--- src/rtl/if_id_queue_pkg.sv ---
// Shared fetch/decode definitions: instruction constants and the queued entry type.
package if_id_queue_pkg;

    localparam logic [15:0] NOP_INSTR = 16'h0800;
    localparam logic [4:0]  HALT_OPC  = 5'b00000;

    typedef struct packed {
        logic [15:0] instr;
        logic [15:0] pcinc;
    } iq_entry_t;

endpackage

--- src/rtl/if_id_queue_if.sv ---
// Fetch-side and decode-side handshake of the IF/ID instruction queue.
interface if_id_queue_if;

    logic        in_valid;
    logic [15:0] in_instr;
    logic [15:0] in_pcinc;
    logic        in_ready;
    logic        out_valid;
    logic [15:0] out_instr;
    logic [15:0] out_pcinc;
    logic        out_ready;

    modport master (
        output in_valid, in_instr, in_pcinc, out_ready,
        input  in_ready, out_valid, out_instr, out_pcinc
    );

    modport slave (
        input  in_valid, in_instr, in_pcinc, out_ready,
        output in_ready, out_valid, out_instr, out_pcinc
    );

endinterface

--- src/rtl/if_id_queue_iq_ctrl.sv ---
// Queue bookkeeping: pointers, occupancy, push/pop/flush decisions and HALT tracking.
module if_id_queue_iq_ctrl #(
    parameter int DEPTH = 2,
    localparam int PTR_W = (DEPTH > 1) ? $clog2(DEPTH) : 1,
    localparam int CNT_W = $clog2(DEPTH + 1)
) (
    input  logic             clk,
    input  logic             rst,
    input  logic             flush,
    input  logic             in_valid,
    input  logic             out_ready,
    input  logic             in_is_halt,
    input  logic             head_is_halt,
    output logic             in_ready,
    output logic             out_valid,
    output logic             push,
    output logic [PTR_W-1:0] wr_ptr,
    output logic [PTR_W-1:0] rd_ptr,
    output logic [CNT_W-1:0] count,
    output logic             halt_pending,
    output logic             halt_seen
);

    logic pop;

    function automatic logic [PTR_W-1:0] ptr_inc(input logic [PTR_W-1:0] p);
        return (p == PTR_W'(DEPTH - 1)) ? '0 : p + 1'b1;
    endfunction

    assign in_ready  = (count != CNT_W'(DEPTH)) && !halt_pending;
    assign out_valid = (count != '0);
    assign push      = in_valid && in_ready && !flush;
    assign pop       = out_valid && out_ready && !flush;

    always_ff @(posedge clk) begin
        if (rst) begin
            wr_ptr       <= '0;
            rd_ptr       <= '0;
            count        <= '0;
            halt_pending <= 1'b0;
            halt_seen    <= 1'b0;
        end else if (flush) begin
            // halt_seen survives a redirect; only reset clears it
            wr_ptr       <= '0;
            rd_ptr       <= '0;
            count        <= '0;
            halt_pending <= 1'b0;
        end else begin
            if (push) wr_ptr <= ptr_inc(wr_ptr);
            if (pop)  rd_ptr <= ptr_inc(rd_ptr);
            if (push && !pop)
                count <= count + 1'b1;
            else if (pop && !push)
                count <= count - 1'b1;
            if (push && in_is_halt) halt_pending <= 1'b1;
            if (pop && head_is_halt) halt_seen    <= 1'b1;
        end
    end

endmodule

--- src/rtl/if_id_queue.sv ---
// IF/ID instruction queue: entry storage and head output mux around the control block.
module if_id_queue
    import if_id_queue_pkg::*;
#(
    parameter int          DEPTH     = 2,
    parameter logic [15:0] NOP_INSTR = if_id_queue_pkg::NOP_INSTR,
    parameter logic [4:0]  HALT_OPC  = if_id_queue_pkg::HALT_OPC,
    localparam int PTR_W = (DEPTH > 1) ? $clog2(DEPTH) : 1,
    localparam int CNT_W = $clog2(DEPTH + 1)
) (
    input  logic             clk,
    input  logic             rst,
    input  logic             flush,
    if_id_queue_if.slave     bus,
    output logic             halt_pending,
    output logic             halt_seen,
    output logic [CNT_W-1:0] count
);

    iq_entry_t        storage [DEPTH];
    iq_entry_t        head;
    logic             push;
    logic [PTR_W-1:0] wr_ptr;
    logic [PTR_W-1:0] rd_ptr;

    assign head = storage[rd_ptr];

    if_id_queue_iq_ctrl #(.DEPTH(DEPTH)) u_ctrl (
        .clk          (clk),
        .rst          (rst),
        .flush        (flush),
        .in_valid     (bus.in_valid),
        .out_ready    (bus.out_ready),
        .in_is_halt   (bus.in_instr[15:11] == HALT_OPC),
        .head_is_halt (head.instr[15:11] == HALT_OPC),
        .in_ready     (bus.in_ready),
        .out_valid    (bus.out_valid),
        .push         (push),
        .wr_ptr       (wr_ptr),
        .rd_ptr       (rd_ptr),
        .count        (count),
        .halt_pending (halt_pending),
        .halt_seen    (halt_seen)
    );

    // Entry contents are don't-care until written; the empty case is masked below.
    always_ff @(posedge clk) begin
        if (push) storage[wr_ptr] <= '{instr: bus.in_instr, pcinc: bus.in_pcinc};
    end

    assign bus.out_instr = bus.out_valid ? head.instr : NOP_INSTR;
    assign bus.out_pcinc = bus.out_valid ? head.pcinc : 16'h0000;

endmodule

--- src/flat_wrapper.sv ---
// flat-port wrapper written by rule: the top's interface ports become plain ports
module if_id_queue_flat import if_id_queue_pkg::*;
#(
    parameter int          DEPTH     = 2,
    parameter logic [15:0] NOP_INSTR = if_id_queue_pkg::NOP_INSTR,
    parameter logic [4:0]  HALT_OPC  = if_id_queue_pkg::HALT_OPC,
    localparam int PTR_W = (DEPTH > 1) ? $clog2(DEPTH) : 1,
    localparam int CNT_W = $clog2(DEPTH + 1)
)
  (clk, rst, flush, halt_pending, halt_seen, count, bus_in_valid, bus_in_instr, bus_in_pcinc, bus_out_ready, bus_in_ready, bus_out_valid, bus_out_instr, bus_out_pcinc);
  if_id_queue_if bus_i ();
  input  logic clk;
  input  logic rst;
  input  logic flush;
  output logic halt_pending;
  output logic halt_seen;
  output logic [CNT_W-1:0] count;
  input wire logic [$bits(bus_i.in_valid)-1:0] bus_in_valid;
  input wire logic [$bits(bus_i.in_instr)-1:0] bus_in_instr;
  input wire logic [$bits(bus_i.in_pcinc)-1:0] bus_in_pcinc;
  input wire logic [$bits(bus_i.out_ready)-1:0] bus_out_ready;
  output wire logic [$bits(bus_i.in_ready)-1:0] bus_in_ready;
  output wire logic [$bits(bus_i.out_valid)-1:0] bus_out_valid;
  output wire logic [$bits(bus_i.out_instr)-1:0] bus_out_instr;
  output wire logic [$bits(bus_i.out_pcinc)-1:0] bus_out_pcinc;
  assign bus_i.in_valid = bus_in_valid;
  assign bus_i.in_instr = bus_in_instr;
  assign bus_i.in_pcinc = bus_in_pcinc;
  assign bus_i.out_ready = bus_out_ready;
  assign bus_in_ready = bus_i.in_ready;
  assign bus_out_valid = bus_i.out_valid;
  assign bus_out_instr = bus_i.out_instr;
  assign bus_out_pcinc = bus_i.out_pcinc;
  if_id_queue #(.DEPTH(DEPTH), .NOP_INSTR(NOP_INSTR), .HALT_OPC(HALT_OPC)) u_core (.clk(clk), .rst(rst), .flush(flush), .bus(bus_i), .halt_pending(halt_pending), .halt_seen(halt_seen), .count(count));
endmodule
--- config.mk ---
export PLATFORM = asap7
export DESIGN_NAME = if_id_queue_flat
export DESIGN_NICKNAME = d
export VERILOG_FILES = /design/src/rtl/if_id_queue_pkg.sv /design/src/rtl/if_id_queue_if.sv /design/src/rtl/if_id_queue_iq_ctrl.sv /design/src/rtl/if_id_queue.sv /design/src/flat_wrapper.sv
export SDC_FILE = /design/constraint.sdc
export NUM_CORES = 1
export LEC_CHECK = 0
export BUFFER_PORTS_ARGS = -buffer_cell BUFx4_ASAP7_75t_R
export CORE_MARGIN = 1.5
export CORE_UTILIZATION = 45
export CORNER = TC
export DETAILED_ROUTE_END_ITERATION = 6
export PLACE_DENSITY = 0.71
export SYNTH_ARGS = -nofsm -noshare
export SYNTH_HDL_FRONTEND = slang
export SYNTH_HIERARCHICAL = 1
export SYNTH_MINIMUM_KEEP_SIZE = 0
export SYNTH_SLANG_ARGS = --single-unit
--- constraint.sdc ---
# times in ps, capacitances in fF
create_clock -name clk -period 400 [get_ports clk]
set_clock_uncertainty 15 [all_clocks]
set_input_delay 0 -clock clk [delete_from_list [all_inputs] [get_ports clk]]
set_output_delay 0 -clock clk [all_outputs]
set_load 0.5 [all_outputs]
* Yosys cells after proc, flatten, opt, wreduce, memory -nomap -nowiden
Memory sizes are Yosys's and may differ from the RTL's. A register that Yosys moved wholly into a read port is not among the register bits.
Index checks and enable logic that the tools add are counted.
** Storage, ports and cells
- Memories :: 1
- Memory bits (writable) :: 64
- Input port bits :: 37
- Word-level logic and storage cells :: 41
- Output and inout bits :: 38
- Register bits :: 6
** Memories
- u_core.storage :: depth 2, bits a word 32, rd ports 1, clocked after Yosys merged registers in 1, write ports 1, line if_id_queue.sv:20 : iq_entry_t storage [DEPTH];
** Cells by class
- Eq/ne operators :: 1
- Muxes and demuxes :: 10
- Reductions and logical operators :: 19
- Bitwise gates (word level) :: 1
- $add $sub $neg :: 4
** Operator list (number)
- two-way mux 16 bit :: 2
- zero test 5 bit :: 2
- logical AND 1 bit :: 9
- two-way mux 1 bit :: 6
- zero test 1 bit :: 4
- two-way mux 2 bit :: 2
- nonzero test 2 bit :: 2
- adder 1 bit (second input constant) :: 2
- adder 2 x 1 -> 2 bit (second input constant) :: 1
- != test 2 bit (second input constant) :: 1
- AND reduction 2 bit :: 1
- OR reduction 2 bit :: 1
- subtractor 2 x 1 -> 2 bit (second input constant) :: 1
- NOT 1 bit :: 1

* Logic depth before layout (Yosys ltp)
Gate-level depths: netlist of the first run.
- Word-level depth :: 8
- Mapped depth :: 10
- Gate-level depth less buffers :: 6

* Modules after synthesis
Netlist of the first run, hierarchy kept.
** By module, submodules not included
- if_id_queue :: area an instance 42.136 um2, sequential area each 18.662 um2, times used 1, cells each 327
- if_id_queue_iq_ctrl :: area an instance 5.016 um2, sequential area each 1.750 um2, times used 1, cells each 42

* Worst setup path before layout of the first run
OpenSTA, ideal clock, no wires.
- Path kind :: register -> register
- From :: reg u_core.u_ctrl.count[0]
- To :: mem u_core/storage[1][11] in the netlist's numbering
- Library setup time :: 17.2 ps
- Data required time :: 367.8 ps
- Cell stages (with the launch flop) :: 11
- Period minus slack after synthesis :: 293.3 ps
- Path buffers :: 4
- Arrival :: 261.0 ps
- Path slack :: 106.7 ps
- Cells stage by stage :: DFFHQNx1 -> INVx5 -> OA21x2 -> BUFx6f -> AND2x2 -> BUFx6f -> AND2x4 -> BUFx12f -> BUFx12f -> NOR2x1 -> AO21x2
** Between the ends
- Word-level cells in the longest chain between the ends :: 6
** Ends and longest elaborated chain
- start, declared :: line if_id_queue_iq_ctrl.sv:19 : output logic [CNT_W-1:0] count,
- start signal, assigned :: line if_id_queue_iq_ctrl.sv:52 : count <= count + 1'b1;
- start signal, assigned :: line if_id_queue_iq_ctrl.sv:54 : count <= count - 1'b1;
- != test 2 bit :: line if_id_queue_iq_ctrl.sv:30 : assign in_ready = (count != CNT_W'(DEPTH)) && !halt_pending;
- logical AND 1 bit :: line if_id_queue_iq_ctrl.sv:30
- net bus_in_ready :: line flat_wrapper.sv:22 : output wire logic [$bits(bus_i.in_ready)-1:0] bus_in_ready;
- logical AND 1 bit (2 in series) :: line if_id_queue_iq_ctrl.sv:32 : assign push = in_valid && in_ready && !flush;
- net u_core.push :: line if_id_queue.sv:22 : logic push;
- two-way mux 1 bit :: line if_id_queue.sv:48 : if (push) storage[wr_ptr] <= '{instr: bus.in_instr, pcinc: bus.in_pcinc};
- two-way mux 1 bit (not written as such) :: line if_id_queue.sv:48
- end, declared :: line if_id_queue.sv:20
The timed path passes the listed nets, and every way through them passes these cells.

* Final worst setup path of the first run
- From :: reg u_core.u_ctrl.count[0]
- To :: mem u_core/storage[1][13] in the netlist's numbering
** Between the ends
- Word-level cells in the longest chain between the ends :: 6
** Ends and longest elaborated chain (line)
- != test 2 bit :: if_id_queue_iq_ctrl.sv:30
- logical AND 1 bit :: if_id_queue_iq_ctrl.sv:30
- logical AND 1 bit (2 in series) :: if_id_queue_iq_ctrl.sv:32
- net u_core.push :: if_id_queue.sv:22
- two-way mux 1 bit :: if_id_queue.sv:48
- two-way mux 1 bit (not written as such) :: if_id_queue.sv:48
The timed path passes the listed nets, and every way through them passes these cells.

==> results.md, run 1 <==
- Status: finished clean
- Max_slew headroom: 53.4%
- Synth top area share: 43.3%
- HPWL Detailed: 631 µm
- Reg2Reg Launch Point: u_core/u_ctrl/count[0]$_SDFFE_PP0P_
- P&R area growth vs syn: 43.2%
- Gr usage total: 7.05%
- Post-CTS setup buffer count: 0
- Syn Inst Count: 369
- RSZ-0062 raised after global routing: false
- Clock share of power: 30.4%
- Vias in the first global route: 3677
- Crit Path Class: register to register
- Net switching power: 0.156 mW
- IO buf count: 74
- Fin nets: 614
- Clk pin slew, worst setup/hold paths: 39 ps
- Drt total wl: 1.03 mm
- Share of cells above drive strength 1: 54.6%
- WL M4: 99 µm
- VDD IR max: 0.00341 V
- Slew @ Worst Pin: 149 ps
- M2 wire length: 416 µm
- Ys Warns: 34
- Minimum clock period: 374 ps
- Initial Utilization: 46.2%
- Iter 0 DRT Violations: 82
- Synth Register Bits: 70
- Max frequency: 2670 MHz
- Num CTS Buffers: 9
- Final GP Congestion: 0.509
- CTS Buffer Depth: 2
- Via density per instance: 6.04
- Max Cap Violations: 0
- ANT nets after route: 0
- Seq pwr share: 46.2%
- Clock Latency Late Sink: 64 ps
- Async SR Flop Fraction: 0%
- Hold Startpoint: bus_in_pcinc[14]
- Syn Nets: 406
- Final setup vio count: 0
- Worst R2R Path Depth: 7
- Synth area leader: DFFHQNx1
- CP endpoint kind: register
- Crit path DAT: 420 ps
- Critical Path Start: u_core/u_ctrl/count[0]$_SDFFE_PP0P_
- DIE AREA: 175 µm²
- Combinational Power Share: 23.4%
- CTS resizes: 0
- Hold Crit Class: input port to register
- Worst Path Required: 446 ps
- Routed via count: 3961
- Wire length on M3: 478 µm
- Most common flop cell mapped by yosys: DFFHQNx1
- Ant diodes: 0
- Clock root cell: BUFx2
- CP max FO: 64
- Core Area: 102 µm²
- Cell area after synthesis: 47.2 µm²
- Syn avg cell area: 0.128 µm²
- Startpoint types: register
- Yosys cell types: 27
- Grt ovf: 0
- Leak: 65.4 nW
- Hold_buf cts: 104
- Final Hold Vio Count: 0
- PD cells: 9590 nW/µm²
- Clock Sinks: 70
- Hold endpoint: u_core/storage[0][14]$_DFFE_PP_
- Reg2reg setup slack: 26 ps
- Critical Path Max Stage Delay: 87 ps
- Tot Pwr: 0.648 mW
- Post-synthesis sequential area ratio: 43.3%
- Period Utilization, post-route: 93.6%
- Remaining DRCs: 0
- Reg-to-Reg End: u_core/storage[1][13]$_DFFE_PP_
- Synth area leaders: DFFHQNx1 43%, OA211x2 7.7%, AND3x1 7.2%
- DRT Pass-1 Iters: 4
- Routed wire per std cell: 1.57 µm
- Post-layout util: 66.2%
- Largest net degree at the start of global routing: 65
- Placement Rows: 37
- TNS Setup: 0 ps
- First-pass GRT wire length: 1.67 mm
- CP cell instances: INVx5 -> OA21x2 -> AND2x2 -> AND2x4 -> NOR2x1 -> AO21x2 -> BUFx2
- Internal cell power: 0.491 mW
- IO Pins: 75
- Chip Height: 13.2 µm
- Pins Over Slew Limit: 0
- Switching share of total power: 24.2%
- TritonCTS clock tree: built
- Critical-path top delay cell: DFFHQNx1
- Die width: 13.2 µm
- Hold depth: 6
- H-tree Lvls: 3
synth_stat cells, drive strengths merged (2+ instances only):
cell	number
NOR2	33
AND2	6
AO21	65
DFFHQN	70
OAI21	2
AND3	40
BUF	28
INV	44
NAND2	35
OA21	5
OR5	2
OA211	31
AND4	2
OR4	2
through the flow:
stage	setup slack, ps	instance area (µm²)	std cells	hold slack [ps]
floorplan	107	47.2	369	-7.07
global placement	59.1	54.4	494	18.2
detailed placement	54.1	54.4	494	19.0
CTS	28.2	64.5	614	-32.2
global route	8.99	67.5	656	1.84
finish	25.8	67.5	656	6.22
registers in the layout, indices dropped and copies added (netlist names):
name	count
u_core/storage	64
u_core/u_ctrl/rd_ptr	1
u_core/u_ctrl/halt_seen	1
u_core/u_ctrl/count	2
u_core/u_ctrl/wr_ptr	1
u_core/u_ctrl/halt_pending	1
layer usage:
layer  track usage (%)  vias to the layer above  share of wire [%]
M6                   0                        0                  0
M4                2.74                       49                9.6
M7                   0                        -                  0
M5                2.40                        0                3.8
M2                15.8                     2059                 40
M3                13.5                      205                 46
M1                   -                     1648                  -
critical path, delay by kind of cell, from the launching register on:
family                 cells  cell delay [ps]
flip-flops                 1               87
buffers and inverters      2               35
AND/OR/NAND/NOR            3              158
AO/OA/AOI/OAI              2               62
how the worst max path moves through the flow:
stage                     slack, ps                               to
after detailed placement         54  u_core/storage[1][13]$_DFFE_PP_
after CTS                        28  u_core/storage[1][13]$_DFFE_PP_
after global routing              9  u_core/storage[1][13]$_DFFE_PP_
after floorplan                 107  u_core/storage[1][11]$_DFFE_PP_
final                            26  u_core/storage[1][13]$_DFFE_PP_
after global placement           59  u_core/storage[1][14]$_DFFE_PP_
power by group through the flow:
stage               clock network, mW  registers (mW)  logic, mW
finish                          0.197           0.299      0.151
global route                    0.206           0.302      0.159
global placement                    0           0.308      0.104
detailed placement                  0           0.308      0.105
floorplan                           0           0.306     0.0860
CTS                             0.198           0.299      0.143
cells in the final DEF, fill, tap and decap left out, drive strengths merged:
cell	instances
AND2	6
AND3	40
AND4	2
AO21	65
AO221	1
AOI21	1
BUF	240
DFFHQN	70
INV	45
NAND2	35
NOR2	33
OA21	5
OA211	31
OA22	1
OAI21	2
OR4	2
OR5	2
XNOR2	1
cells by family after synthesis:
| family | count (synthesis) | synth area share, % |
|---|---|---|
| buf+inv | 72 | 10.6 |
| simple gates | 120 | 22.7 |
| xor+xnor | 1 | 0.340 |
| compound gates | 106 | 23.0 |
| flops | 70 | 43.3 |
layout make-up:
type | instances | area [µm²]
clock inverters | 1 | 0.0729
fillers | 563 | 34.4
clock buffers | 15 | 2.45
flip-flops and latches | 70 | 20.4
multi-input cells | 227 | 21.7
well taps | 74 | 2.16
inverters | 44 | 2.00
repair buffers | 225 | 18.7
Note: power is estimated with default switching activity, not from simulation.
==> run 2, diff against run 1 <==
--- a/config.mk
+++ b/config.mk
@@ -6,10 +6,12 @@
 export NUM_CORES = 1
 export LEC_CHECK = 0
 export BUFFER_PORTS_ARGS = -buffer_cell BUFx4_ASAP7_75t_R
+export CORE_ASPECT_RATIO = 0.8
 export CORE_MARGIN = 1.5
 export CORE_UTILIZATION = 45
 export CORNER = TC
 export DETAILED_ROUTE_END_ITERATION = 6
+export GPL_ROUTABILITY_DRIVEN = 0
 export PLACE_DENSITY = 0.71
 export SYNTH_ARGS = -nofsm -noshare
 export SYNTH_HDL_FRONTEND = slang
==> results.md, run 2 (synthesis gave the netlist of run 1 again) <==
- Status: finished clean
- Remaining DRCs: 0 (unchanged)
- Iter 0 DRT Violations: 57 (-30%)
- CTS resizes: 0 (unchanged)
- Slew @ Worst Pin: 164 ps (+14.6 ps)
- DIE AREA: 176 µm² (+0.21%)
- Clk pin slew, worst setup/hold paths: 22 ps (-17 ps)
- Post-layout util: 65.5% (-0.73 points)
- TritonCTS clock tree: built
- Core Area: 102 µm² (-0.43%)
- Grt ovf: 0 (unchanged)
- Max_slew headroom: 48.8% (-4.6 points)
- CP max FO: 64 (unchanged)
- Post-CTS setup buffer count: 0 (unchanged)
- Top Registers: u_core/storage x64, u_core/u_ctrl/count x2
- HPWL Detailed: 650 µm (+3.1%)
- Vias in the first global route: 3649 (-0.76%)
- Minimum clock period: 375 ps (+0.760 ps)
- Largest net degree at the start of global routing: 65 (unchanged)
- Clock Sinks: 70 (unchanged)
- Max reg flops: 64 (unchanged)
- Final setup vio count: 0 (unchanged)
- Initial Utilization: 46.4% (+0.20 points)
- Hold_buf cts: 101 (-2.9%)
- Drt total wl: 1.06 mm (+2.9%)
- VDD IR max: 0.00275 V (-20%)
- P&R area growth vs syn: 41.0%
- Gr usage total: 7.18% (+0.13 points)
- IO buf count: 74 (unchanged)
- Ant diodes: 0 (unchanged)
- H-tree Lvls: 3 (unchanged)
- First-pass GRT wire length: 1.66 mm (-0.54%)
- Leak: 64.0 nW (-2.2%)
- Share of cells above drive strength 1: 54.5% (-0.16 points)
- Clock Latency Late Sink: 62 ps (about the same)
- DRT Pass-1 Iters: 6 (+2)
- PD cells: 9150 nW/µm² (-4.6%)
- Crit Path Class: register to register
- TNS Setup: 0 ps (unchanged)
- Fin nets: 612 (-0.33%)
- Hold Crit Class: input port to register
- Max frequency: 2670 MHz (-0.20%)
- Routed via count: 4043 (+2.1%)
- Clock root cell: BUFx4
- Final Hold Vio Count: 0 (unchanged)
- Most common cell after layout, fill and taps aside: BUFx2
- Fill count: 524 (-6.9%)
- Crit path DAT: 419 ps (about the same)
- Routed wire per std cell: 1.65 µm (+4.5%)
- Die width: 14.4 µm (+9.1%)
- Most flops, register: u_core/storage
- Max Cap Violations: 0 (unchanged)
- Worst Path Required: 444 ps (-2 ps)
- Hold_ws: 2.13 ps (-4.10 ps)
- IO Pins: 75 (unchanged)
- CP endpoint kind: register
- Via density per instance: 6.26 (+3.7%)
- Period Utilization, post-route: 93.7% (+0.19 points)
- Startpoint types: register
- Placement Rows: 33 (-11%)
- ANT nets after route: 0 (unchanged)
- CTS Buffer Depth: 2 (unchanged)
- Num CTS Buffers: 9 (unchanged)
- Most frequent cells in the layout: 144 x BUFx2, 83 x BUFx4, 70 x DFFHQNx1
- Chip Height: 12.2 µm (-8.2%)
- RSZ-0062 raised after global routing: false
- Pins Over Slew Limit: 0 (unchanged)
[run 2: cell types whose count changed in the layout (fill, tap and decap cells not counted)]
cell | before | now
BUFx2 | 156 | 144
BUFx4 | 74 | 83
BUFx24 | 3 | 0
BUFx3 | 4 | 6
BUFx4f | 0 | 2
BUFx10 | 2 | 3
BUFx6f | 1 | 0
[run 2: final cells by class]
| class | count | area (µm²) | area share (%) |
|---|---|---|---|
| clock buffers | 15 | 1.84 | 2.76 |
| clock inverters | 1 | 0.0729 | 0.110 |
| inverters | 44 | 2.00 | 3.00 |
| multi-input cells | 227 | 21.7 | 32.7 |
| flip-flops and latches | 70 | 20.4 | 30.7 |
| well taps | 66 | 1.92 | 2.89 |
| repair buffers | 223 | 18.5 | 27.8 |
[run 2: power by group]
part | switching, mW | leakage (nW) | internal (mW) | total, mW
clock | 0.0725 | 2.41 | 0.0841 | 0.157
combinational | 0.0515 | 45.6 | 0.0996 | 0.151
sequential | 0.0288 | 16.0 | 0.271 | 0.300
[run 2: worst paths after layout]
kind                                       start                         endpoint  slack [ps]  cells past startpoint
max          u_core/u_ctrl/count[0]$_SDFFE_PP0P_  u_core/storage[1][16]$_DFFE_PP_          25                      7
min                             bus_in_pcinc[13]  u_core/storage[0][13]$_DFFE_PP_           2                      5
max reg2reg  u_core/u_ctrl/count[0]$_SDFFE_PP0P_  u_core/storage[1][16]$_DFFE_PP_          25                      7
min reg2reg       u_core/storage[0][6]$_DFFE_PP_   u_core/storage[0][6]$_DFFE_PP_          50                      2
[run 2: layer usage]
layer / up-vias / wire length (µm) / GRT usage (%)
M6: 0 / 0 / 0
M1: 1644 / - / -
M5: 0 / 39 / 2.22
M2: 2121 / 418 / 15.9
M7: - / 0 / 0
M3: 228 / 495 / 13.5
M4: 50 / 110 / 3.53
[run 2: metrics by stage]
stage          std cells  cell area [µm²]  setup slack (ps)  total power [mW]
2_1_floorplan        369             47.2               107             0.392
3_3_place_gp         487             54.2              70.7             0.412
3_5_place_dp         487             54.2              66.4             0.414
4_1_cts              604             63.4              35.1             0.601
5_1_grt              646             66.5              13.2             0.627
6_report             646             66.5              25.0             0.608
[run 2: worst max-delay path: stages (launching register included)]
cell and delay [ps]:
DFFHQNx1 84, INVx5 16, OA21x2 32, AND2x2 44, AND2x4 75, NOR2x1 27, AO21x2 30, BUFx2 20
